--- src/rtl/pipe_stage_skid.sv ---
// Two-entry pipeline stage (main + skid register) with registered in_ready,
// flush/bubble insert and a saturating back-pressure cycle counter.
module pipe_stage_skid #(
  parameter int DATA_W = 64,
  parameter int RD_W   = 5,
  parameter int CNT_W  = 16
) (
  input  logic              clk,
  input  logic              rst_n,
  input  logic              flush,
  input  logic              in_valid,
  input  logic [DATA_W-1:0] in_data,
  input  logic [RD_W-1:0]   in_rd,
  input  logic              in_regwrite,
  output logic              in_ready,
  output logic              out_valid,
  output logic [DATA_W-1:0] out_data,
  output logic [RD_W-1:0]   out_rd,
  output logic              out_regwrite,
  input  logic              out_ready,
  output logic [1:0]        occupancy,
  output logic [CNT_W-1:0]  stall_cnt
);

  typedef enum logic [1:0] {
    EMPTY = 2'd0,
    ONE   = 2'd1,
    FULL  = 2'd2
  } state_t;

  state_t            state, state_nxt;
  logic              in_ready_q;
  logic              accept, take;
  logic              load_main_in, load_main_skid, load_skid;

  logic [DATA_W-1:0] main_data, skid_data;
  logic [RD_W-1:0]   main_rd,   skid_rd;
  logic              main_rw,   skid_rw;

  assign in_ready     = in_ready_q;
  assign out_valid    = (state != EMPTY);
  assign accept       = in_valid & in_ready_q;
  assign take         = out_valid & out_ready;
  assign out_data     = main_data;
  assign out_rd       = main_rd;
  assign out_regwrite = main_rw & out_valid;

  always_comb begin
    state_nxt      = state;
    load_main_in   = 1'b0;
    load_main_skid = 1'b0;
    load_skid      = 1'b0;
    occupancy      = 2'd0;
    case (state)
      EMPTY: occupancy = 2'd0;
      ONE:   occupancy = 2'd1;
      FULL:  occupancy = 2'd2;
      default: occupancy = 2'd0;
    endcase
    if (flush) begin
      state_nxt = EMPTY;
    end else begin
      case (state)
        EMPTY: begin
          if (accept) begin
            load_main_in = 1'b1;
            state_nxt    = ONE;
          end
        end
        ONE: begin
          if (accept && take) begin
            load_main_in = 1'b1;
          end else if (accept) begin
            load_skid = 1'b1;
            state_nxt = FULL;
          end else if (take) begin
            state_nxt = EMPTY;
          end
        end
        FULL: begin
          if (take) begin
            load_main_skid = 1'b1;
            state_nxt      = ONE;
          end
        end
        default: state_nxt = EMPTY;
      endcase
    end
  end

  // in_ready is derived from the next state so it never depends on out_ready combinationally
  always_ff @(posedge clk or negedge rst_n) begin
    if (!rst_n) begin
      state      <= EMPTY;
      in_ready_q <= 1'b0;
    end else begin
      state      <= state_nxt;
      in_ready_q <= (state_nxt != FULL);
    end
  end

  always_ff @(posedge clk or negedge rst_n) begin
    if (!rst_n) begin
      main_data <= '0;
      main_rd   <= '0;
      main_rw   <= 1'b0;
      skid_data <= '0;
      skid_rd   <= '0;
      skid_rw   <= 1'b0;
    end else if (flush) begin
      main_data <= '0;
      main_rd   <= '0;
      main_rw   <= 1'b0;
      skid_data <= '0;
      skid_rd   <= '0;
      skid_rw   <= 1'b0;
    end else begin
      if (load_main_in) begin
        main_data <= in_data;
        main_rd   <= in_rd;
        main_rw   <= in_regwrite;
      end else if (load_main_skid) begin
        main_data <= skid_data;
        main_rd   <= skid_rd;
        main_rw   <= skid_rw;
      end
      if (load_skid) begin
        skid_data <= in_data;
        skid_rd   <= in_rd;
        skid_rw   <= in_regwrite;
      end
    end
  end

  always_ff @(posedge clk or negedge rst_n) begin
    if (!rst_n) begin
      stall_cnt <= '0;
    end else if (out_valid && !out_ready && (stall_cnt != '1)) begin
      stall_cnt <= stall_cnt + 1'b1;
    end
  end

endmodule

--- config.mk ---
export PLATFORM = asap7
export DESIGN_NAME = pipe_stage_skid
export DESIGN_NICKNAME = d
export VERILOG_FILES = /design/src/rtl/pipe_stage_skid.sv
export SDC_FILE = /design/constraint.sdc
export NUM_CORES = 1
export LEC_CHECK = 0
export ABC_AREA = 1
export BUFFER_PORTS_ARGS = -buffer_cell BUFx2_ASAP7_75t_R
export CORE_MARGIN = 0.5
export CORE_UTILIZATION = 57
export CORNER = WC
export CTS_CLUSTER_DIAMETER = 50
export DETAILED_ROUTE_END_ITERATION = 8
export PLACE_DENSITY = 0.82
export SYNTH_ARGS = -nofsm -noshare
export SYNTH_HDL_FRONTEND = slang
export SYNTH_SLANG_ARGS = --single-unit
--- constraint.sdc ---
# times in ps, capacitances in fF
create_clock -name clk -period 490 [get_ports clk]
set_input_delay 0 -clock clk [delete_from_list [all_inputs] [get_ports clk]]
set_output_delay 0 -clock clk [all_outputs]
set_load 1 [all_outputs]
# Word-level counts from Yosys, hierarchy flattened

Index checks and enable logic that the tools add are counted.

Reduce and logical (&&, ||, !) cells: 8
Add/subtract/negate cells: 1
Muxes and demuxes: 33
Eq/ne operators: 4
Bitwise operators: 3

Operators by type and width:

| cell                    | number |
|---|---|
| $mux W64                | 5 |
| $mux W5                 | 5 |
| $add A16 B1 Y16 const B | 1 |
| $ne A16 B16 Y1 const B  | 1 |
| $mux W1                 | 14 |
| $mux W2                 | 6 |
| $pmux W2 S3             | 1 |
| $pmux W2 S2             | 1 |
| $reduce_bool A2 Y1      | 2 |
| $and A1 B1 Y1           | 3 |
| $logic_and A1 B1 Y1     | 3 |
| $reduce_bool A3 Y1      | 1 |
| $eq A2 B1 Y1 const B    | 1 |
| $eq A2 B2 Y1 const B    | 1 |
| $logic_not A2 Y1        | 1 |
| $ne A2 B2 Y1 const B    | 1 |
| $pmux W1 S2             | 1 |
| $logic_not A1 Y1        | 1 |

Register bits: 159
Input bits: 75

# Longest topological paths before layout

Gate-level depths: netlist (run 1).

Word-level depth: 8
Mapped depth: 9

# Least setup slack after synthesis (run 1)

No wires, ideal clock.

Path type: register -> register
From: register state[1]
To: register main_rw
Slack: 61.5 ps
Data arrival time: 389.2 ps
Setup time: 39.3 ps
Cell stages (with the launch flop): 7
Cell sequence: DFFASRHQNx1 INVx1 AND3x1 BUFx2 NOR2x2 BUFx12f AOI22x1

Word-level cells in the longest chain between the ends: 8
Elaborated cells on any way between the ends: 15
Those cells by class: 2 x eq/ne; 8 x mux; 1 x bitwise; 4 x reduce/logical

Ends and longest elaborated chain:

| item                     | line | RTL |
|---|---|---|
| start: declaration       | 31   | `state_t state, state_nxt;` |
| start signal: assignment | 97   | `state <= state_nxt;` |
| $reduce_bool A2 Y1       | 41   | `assign out_valid = (state != EMPTY);` |
| $and A1 B1 Y1            | 43   | `assign take = out_valid & out_ready;` |
| $logic_and A1 B1 Y1      | 71   | `if (accept && take) begin` |
| $mux W1                  | 71   |  |
| $pmux W1 S2              | 63   | `case (state)` |
| $mux W1                  | 60   | `if (flush) begin` |
| $mux W1                  | 118  | `if (load_main_in) begin` |
| $mux W1                  | 110  | `end else if (flush) begin` |
| end signal: assignment   | 121  | `main_rw <= in_regwrite;` |
| end signal: assignment   | 125  | `main_rw <= skid_rw;` |
| end: declaration         | 38   | `logic main_rw, skid_rw;` |

Several ways; a longest one is shown, not always the timed one.
A chain may end at the register's enable or synchronous reset.

# Final worst setup path (run 1)

From: register state[0]
To: register main_data[26] (netlist: out_data[26])

Word-level cells in the longest chain between the ends: 8
Elaborated cells on any way between the ends: 15
Those cells by class: 2 x eq/ne; 8 x mux; 1 x bitwise; 4 x reduce/logical

Ends and longest elaborated chain:

| item                   | line | RTL |
|---|---|---|
| $reduce_bool A2 Y1     | 41   |  |
| $and A1 B1 Y1          | 43   |  |
| $logic_and A1 B1 Y1    | 71   |  |
| $mux W1                | 71   |  |
| $pmux W1 S2            | 63   |  |
| $mux W1                | 60   |  |
| $mux W64               | 118  |  |
| $mux W64               | 110  |  |
| end signal: assignment | 119  | `main_data <= in_data;` |
| end signal: assignment | 123  | `main_data <= skid_data;` |
| end: declaration       | 36   | `logic [DATA_W-1:0] main_data, skid_data;` |

Several ways; a longest one is shown, not always the timed one.

==> results of run 1 <==
cells by family after synthesis:
family / count (synthesis)
compound gates: 235
xor+xnor: 7
buf+inv: 217
flops: 159
other cells: 1
simple gates: 131
routing by layer:
| metal | vias to the layer above | part of all wire, % | global-route usage [%] |
|---|---|---|---|
| M1 | 3772 | - | - |
| M3 | 824 | 55 | 28.2 |
| M2 | 5347 | 29 | 29.3 |
| M7 | - | 0 | 0 |
| M6 | 0 | 0 | 0 |
| M4 | 132 | 12 | 3.06 |
| M5 | 0 | 3.6 | 3.71 |
Yosys cell counts:
master	count	area, µm²
AND2x2	6	0.525
AND2x4	1	0.146
AND3x1	10	0.875
AO21x1	73	6.39
AOI21x1	7	0.816
AOI22x1	70	10.2
BUFx12f	7	1.84
BUFx2	31	2.26
BUFx3	10	0.875
DFFASRHQNx1	159	60.3
INVx1	169	7.39
NAND2x1	82	7.17
NAND2x2	1	0.146
NAND3x1	6	0.962
NOR2x1	19	1.66
NOR2x2	1	0.146
NOR3x1	2	0.321
OA211x2	1	0.117
OA21x2	1	0.102
OAI21x1	13	1.52
OAI22x1	70	10.2
OR3x1	3	0.262
TIEHIx1	1	0.0437
XOR2x2	7	1.12
through the flow:
stage	std cells	setup WS [ps]	utilization (%)
final	1611	15.4	86.2
after global routing	1611	5.03	86.2
after CTS	1416	18.4	79.0
after global placement	1150	41.0	67.9
after floorplan	908	61.5	-
after detailed placement	1150	32.4	67.9
power groups by stage:
stage | clock network (W) | logic [W] | registers [W]
after floorplan | 0 | 0.000117 | 0.000268
after global placement | 0 | 0.000164 | 0.000272
after detailed placement | 0 | 0.000167 | 0.000272
after CTS | 0.000255 | 0.000188 | 0.000268
after global routing | 0.000266 | 0.000224 | 0.000271
final | 0.000255 | 0.000213 | 0.000269
path summary, 6_finish.rpt:
path | endpoint | start | depth (start not counted)
max in group asynchronous | skid_data[1] | rst_n | 6
worst max-delay path | out_data[26] | state[0] | 6
min in group asynchronous | out_data[55] | rst_n | 6
worst min-delay path | state[0] | flush | 7
worst max register to register | out_data[26] | state[0] | 6
worst min register to register | out_data[62] | out_data[62] | 1
final cells by class:
cell class	instances	area (µm²)	share of cell area (%)
flip-flops and latches	159	60.3	35.2
repair buffers	618	46.0	26.9
multi-input cells	373	42.7	24.9
inverters	169	7.39	4.32
tie cells	159	6.95	4.06
clock buffers	25	4.49	2.62
well taps	104	3.03	1.77
clock inverters	4	0.335	0.196
registers in the layout (all words and copies together), names as in the netlist, 2 cells and up:
| name | cells |
|---|---|
| skid_rd | 5 |
| out_rd | 5 |
| state | 2 |
| out_data | 64 |
| skid_data | 64 |
| stall_cnt | 16 |
worst register-to-register path: stages (launching register included):
cell         delay (ps)
DFFASRHQNx1         124
NAND2x2              36
AND2x4               40
OAI21x1              26
BUFx3               107
AO21x1               79
AOI22x1              25
==> impl_metrics.json, run 1 <==
{
  "outcome": "completed",
  "post_drt_wl_per_cell_um": 1.82,
  "worst_path_max_delay_cell": "DFFASRHQNx1",
  "grt_usage_pct": 13.1,
  "num_antenna_cells": 0,
  "design.core.area_um2": 199,
  "tightest_slew_ps": 244,
  "finalClockSkew_ps": 8.74,
  "synth_comb_area_leader": "compound AO/OA/AOI/OAI gates",
  "clkSlewWorstSetupHoldPaths_ps": 22,
  "port_buffers": 164,
  "finalWeightedCongestion": 0.549,
  "slew_headroom_pct": 23.7,
  "placed_area_um2": 135,
  "cellLeakagePower_nw": 1760,
  "final_common_cell": "BUFx2",
  "postRouteAntennaNets": 0,
  "fin_setup_tns_ps": 0,
  "path_class": "register to register",
  "wl_m3_mm": 1.61,
  "synth_simple_gate_area_share_pct": 10.6,
  "clockBufferDepth": 2,
  "grt_pass1_vias": 8653,
  "drv_slew": 0,
  "m4WireLength_um": 345,
  "worstPathMaxFanout": 61,
  "stdcell_area_um2": 171,
  "layout_common_cells": "BUFx2 (601), INVx1 (169), DFFASRHQNx1 (159), TIEHIx1 (159), NAND2x1 (82)",
  "cts_made_buffers": 17,
  "synth_cells": 750,
  "rows": 52,
  "min_period_ps": 475,
  "synthToLayoutAreaGrowth_pct": 48.4,
  "finalSetupViolations": 0,
  "synth-compound-area-share_pct": 25.4,
  "p_total_w": 0.000738,
  "drive_gt1_share_pct": 44.2,
  "power_frac_comb_pct": 28.9,
  "yosysSeqAreaShare_pct": 52.2,
  "cp-end-kind": "register",
  "ys_ff_latch": 159,
  "via_per_inst": 6.25,
  "cts_sinks": 159,
  "cpPeakStageDelay_ps": 124,
  "hold_viol_final": 0,
  "yosysUniqueCellTypes": 24,
  "first_pass_iters": 4,
  "clkPwrFrac_pct": 34.6,
  "min_path_type": "input pin to register",
  "p_int_w": 0.000493,
  "cts_root_buffer": "BUFx4",
  "grt_pass1_wl_mm": 3.93,
  "syn_area_per_cell_um2": 0.154,
  "gr-total-overflow": 0,
  "arrival_ps": 560,
  "cts_tree": "done",
  "synth_xor_area_share_pct": 0.973,
  "nets": 1572,
  "place_hpwl_mm": 1.45,
  "clk_latency_ps": 124,
  "grt_setup_unrepaired": "false",
  "cp-start-kind": "register",
  "power.share.switching_pct": 33.0,
  "critPathTopFamily": "flip-flops",
  "die_x_um": 15.2,
  "finalWirelength_mm": 2.93,
  "regToRegSetupSlack_ps": 15,
  "drtIter0Drc": 278,
  "cts_setup_buffers": 0,
  "fp.dieH_um": 15.2,
  "cp_num_buf_inv": 1,
  "nFillCells": 711,
  "post-route-period-util_pct": 96.9,
  "crit_required_ps": 575,
  "synth_fa_ha_area_share_pct": 0,
  "drc": 0,
  "htree_num_levels": 4,
  "synthesis.area_um2": 115,
  "ys_warn_count": 1,
  "io-pin-count": 165,
  "vias": 10100,
  "cp_cell_sequence": "NAND2x2, AND2x4, OAI21x1, BUFx3, AO21x1, AOI22x1",
  "drv_cap": 0,
  "grt_max_degree": 82,
  "hold_ws_ps": 6.21,
  "p_seq_share_pct": 36.5,
  "vdd_drop_max_mv": 2.70,
  "switchingPower_w": 0.000243,
  "power_density_nw_per_um2": 4310,
  "cts_hold_buf": 237,
  "initial_core_util_pct": 58.1,
  "fmax_mhz": 2110,
  "die-area_um2": 232,
  "wl_m2_um": 863
}
(Power assumes the default switching activity.)
==> run 2: changes to the inputs <==
- CORE_MARGIN: 0.5 -> 1
==> run 2 against run 1 <==
- global-route usage fell by 1.2 points
- sequential power barely moved
- maximum frequency rose by 0.69%
- highest routed layer unchanged
- sequential share of layout area rose by 0.084 points
- via count rose by 1.1%
- non-clock buffer count fell by 5
==> impl_metrics.json, run 2 (synthesis gave the netlist of run 1 again) <==
{
  "cellLeakagePower_nw": 1750,
  "rows": 52,
  "finalWeightedCongestion": 0.552,
  "rr_endpoint": "out_data[22]",
  "vdd_drop_max_mv": 2.16,
  "post-route-period-util_pct": 96.2,
  "grt_setup_unrepaired": "false",
  "crit_required_ps": 576,
  "die-area_um2": 263,
  "grt-busiest-layer": "M2",
  "clkSlewWorstSetupHoldPaths_ps": 23,
  "io-pin-count": 165,
  "finalClockSkew_ps": 8.20,
  "port_buffers": 164,
  "fin_setup_tns_ps": 0,
  "hold_end": "stall_cnt[7]",
  "regToRegSetupSlack_ps": 19,
  "first_pass_iters": 4,
  "place_hpwl_mm": 1.51,
  "cp-start-kind": "register",
  "grt_max_degree": 85,
  "initial_core_util_pct": 58.1,
  "tightest_slew_ps": 211,
  "stdcell_count": 1608,
  "cts_sinks": 159,
  "worstPathMaxFanout": 41,
  "nets": 1567,
  "cp-end-kind": "register",
  "grt_usage_pct": 11.9,
  "via_per_inst": 6.34,
  "drive_gt1_share_pct": 44.1,
  "seq_area_um2": 60.3,
  "drtIter0Drc": 204,
  "final_core_utilization_pct": 86.0,
  "htree_num_levels": 4,
  "cts_made_buffers": 17,
  "clk_latency_ps": 124,
  "die_x_um": 16.2,
  "rr_startpoint": "state[1]",
  "num_antenna_cells": 0,
  "cts_setup_buffers": 0,
  "drv_slew": 0,
  "cts_hold_buf": 237,
  "hold_viol_final": 0,
  "gr-usage-m4_pct": 3.27,
  "fp.dieH_um": 16.2,
  "clockBufferDepth": 2,
  "gr-total-overflow": 0,
  "final_common_cell": "BUFx2",
  "fmax_mhz": 2120,
  "nFillCells": 683,
  "use_m3_pct": 25.7,
  "drv_cap": 0,
  "min_path_type": "input pin to register",
  "multi_input_area_um2": 42.7,
  "r2r_cells": 7,
  "arrival_ps": 557,
  "cts_root_buffer": "BUFx4",
  "outcome": "completed",
  "layout_common_cells": "BUFx2 (597), INVx1 (169), DFFASRHQNx1 (159), TIEHIx1 (159), NAND2x1 (82)",
  "path_class": "register to register",
  "finalSetupViolations": 0,
  "vias": 10200,
  "hold_depth": 6,
  "postRouteAntennaNets": 0,
  "cts_tree": "done",
  "design.core.area_um2": 199,
  "grt_util_m2_pct": 25.9,
  "slew_headroom_pct": 34.1,
  "synthToLayoutAreaGrowth_pct": 48.1,
  "min_from": "out_ready",
  "power_density_nw_per_um2": 4330,
  "min_period_ps": 471,
  "grt_pass1_vias": 8739,
  "drc": 0,
  "post_drt_wl_per_cell_um": 1.92,
  "place_inst": 1146,
  "finalWirelength_mm": 3.08,
  "grt_pass1_wl_mm": 4.14
}
run 2: cell count changes in the layout (fill, tap and decap cells not counted):
cell / before / now
BUFx2: 601 / 597
INVx3: 2 / 4
BUFx10: 17 / 16
BUFx5: 5 / 4
BUFx6f: 8 / 7
INVx4: 1 / 2
INVx6: 0 / 1
run 2: how the worst max path moves through the flow:
stage | slack [ps] | startpoint | to
CTS | 34 | state[1] | out_data[25]
global placement | 50 | state[1] | out_data[31]
detailed placement | 38 | state[1] | out_data[23]
floorplan | 61 | state[1] | main_rw
global route | 7 | state[1] | out_data[16]
finish | 19 | state[1] | out_data[22]
run 2: metal layers:
metal / share of wire (%) / routed length (µm)
M2: 28 / 878
M4: 12 / 373
M7: 0 / 0
M6: 0 / 0
M5: 3.8 / 116
M3: 56 / 1710
run 2: worst max-delay path: stages (launching register included):
cell and delay [ps]:
DFFASRHQNx1 122, NAND2x2 27, AND2x4 39, INVx1 35, AND3x1 54, BUFx6f 71
NAND2x1 34, AOI22x1 29
run 2: through the flow:
| step | total power (W) | hold slack [ps] | worst slack [ps] | instance area [µm²] |
|---|---|---|---|---|
| finish | 0.000740 | 4.59 | 18.6 | 171 |
| global route | 0.000762 | 1.19 | 7.09 | 171 |
| CTS | 0.000712 | -94.6 | 33.8 | 157 |
| detailed placement | 0.000439 | 34.5 | 38.3 | 134 |
| global placement | 0.000436 | 33.6 | 50.1 | 134 |
| floorplan | 0.000385 | -28.2 | 61.5 | 122 |
run 2: cell type report:
class                      count  area share (%)
sequential                   159            35.3
tie                          159            4.07
clock buffer                  23            2.47
clock inverter                 8           0.401
tap                          104            1.78
timing repair buffer         613            26.7
inverter                     169            4.33
multi-input combinational    373            25.0
run 2: report_power, final:
group | internal [W] | switching, W
Clock | 0.000143 | 0.000114
Sequential | 0.000241 | 0.0000282
Combinational | 0.000103 | 0.000109
Total | 0.000487 | 0.000252
==> run 3: changes to the inputs <==
- CELL_PAD_IN_SITES_DETAIL_PLACEMENT: unset -> 0
- CELL_PAD_IN_SITES_GLOBAL_PLACEMENT: unset -> 1
- CORE_UTILIZATION: 57 -> 46
- PLACE_DENSITY: 0.82 -> unset
- PLACE_DENSITY_LB_ADDON: unset -> 0.1
==> run 3 against run 2 <==
- critical path depth unchanged
- clock-buffer cell count shrank 4
- flip-flop and latch count unchanged
- sequential share of layout area shrank 0.21 points
- first-iteration DRC count decreased by 11%
- clock power is essentially flat
==> impl_metrics.json, run 3 (synthesis gave the netlist of run 1 again) <==
{
  "cts_tree": "done",
  "worstPathMaxFanout": 40,
  "finalWirelength_mm": 2.78,
  "outcome": "completed",
  "rows": 58,
  "post_drt_wl_per_cell_um": 1.71,
  "grt_pass1_vias": 8679,
  "finalSetupViolations": 0,
  "finalClockSkew_ps": 9.07,
  "first_pass_iters": 4,
  "nFillCells": 1344,
  "drv_slew": 0,
  "arrival_ps": 558,
  "final_common_cell": "BUFx2",
  "layout_common_cells": "BUFx2 (603), INVx1 (169), DFFASRHQNx1 (159), TIEHIx1 (159), NAND2x1 (82)",
  "hold_viol_final": 0,
  "post-route-period-util_pct": 95.2,
  "die-area_um2": 318,
  "min_period_ps": 466,
  "fmax_mhz": 2140,
  "num_antenna_cells": 0,
  "cts_root_buffer": "BUFx4",
  "vdd_drop_max_mv": 2.11,
  "critPathLaunch": "state[0]",
  "postRouteAntennaNets": 0,
  "path_class": "register to register",
  "synthToLayoutAreaGrowth_pct": 49.0,
  "drive_gt1_share_pct": 44.2,
  "die_x_um": 17.8,
  "fin_setup_tns_ps": 0,
  "gr-total-overflow": 0,
  "cp-end-kind": "register",
  "crit_required_ps": 582,
  "place_hpwl_mm": 1.57,
  "nets": 1569,
  "cp-start-kind": "register",
  "grt_usage_pct": 9.88,
  "finalWeightedCongestion": 0.519,
  "tightest_slew_ps": 195,
  "grt_pass1_wl_mm": 4.16,
  "grt_max_degree": 71,
  "via_per_inst": 6.06,
  "clockBufferDepth": 2,
  "vias": 9836,
  "wl_m2_mm": 1.04,
  "stdcell_area_um2": 172,
  "m4WireLength_um": 255,
  "cts_sinks": 159,
  "min_from": "in_valid",
  "io-pin-count": 165,
  "drc": 0,
  "drtIter0Drc": 182,
  "grt_setup_unrepaired": "false",
  "slew_headroom_pct": 38.9,
  "clk_latency_ps": 126,
  "fp.dieH_um": 17.8,
  "top_layer": "M5",
  "placed_area_um2": 135,
  "p_total_w": 0.000733,
  "wl_m3_mm": 1.40,
  "cellLeakagePower_nw": 1750,
  "hold_ws_ps": 3.37,
  "htree_num_levels": 4,
  "clkSlewWorstSetupHoldPaths_ps": 25,
  "cts_made_buffers": 17,
  "initial_core_util_pct": 46.7,
  "power_density_nw_per_um2": 4260,
  "port_buffers": 164,
  "rr_startpoint": "state[0]",
  "preCtsSetupSlack_ps": 36.7,
  "design.core.area_um2": 247,
  "setup_ws_ps": 23.6,
  "drv_cap": 0,
  "min_path_type": "input pin to register"
}
run 3: cell count changes in the layout (fill, tap and decap cells not counted), sizes merged:
| cell | before | now |
|---|---|---|
| BUF | 636 | 634 |
| CKINVDC | 0 | 3 |
| INV | 177 | 179 |
run 3: metal layers:
layer  vias up  track usage [%]
M1        3769                -
M2        5388             23.2
M3         570             19.9
M4         109             2.69
M5           0             2.88
M6           0                0
M7           -                0
run 3: what timing repair did:
action,in CTS,in global routing
hold buffers,241,190
setup buffers,0,0
endpoints found under the setup margin,0,0
endpoints found under the hold margin,289,124
run 3: area by class of cell:
class	count	area [µm²]	share of cell area [%]
flip-flops and latches	159	60.3	35.1
repair buffers	615	45.7	26.6
multi-input cells	373	42.7	24.8
inverters	169	7.39	4.30
tie cells	159	6.95	4.05
clock buffers	19	3.51	2.04
well taps	116	3.38	1.97
clock inverters	13	1.92	1.12
run 3: worst max-delay path, stage by stage, from the launching register on:
cell	delay, ps
DFFASRHQNx1	111
BUFx2	51
INVx1	27
AND3x1	51
NAND3x1	22
BUFx5	85
OAI22x1	34
BUFx2	36
run 3: where the power goes:
| part | internal (W) | switching (W) |
|---|---|---|
| Clock | 0.000128 | 0.000127 |
| Sequential | 0.000241 | 0.0000258 |
| Combinational | 0.000103 | 0.000106 |
| Total | 0.000472 | 0.000259 |
run 3: path summary, 6_finish.rpt:
path	to	slack, ps	depth (start not counted)
max	skid_data[22]	24	7
min	state[0]	3	7
max reg2reg	skid_data[22]	24	7
min reg2reg	stall_cnt[15]	83	1
max in group asynchronous	out_data[1]	337	7
min in group asynchronous	skid_data[21]	5	6
run 3: through the flow:
stage	instances	util, %
2_1_floorplan	908	-
3_5_place_dp	1160	54.6
3_3_place_gp	1160	54.6
5_1_grt	1623	69.6
6_report	1623	69.6
4_1_cts	1433	64.0
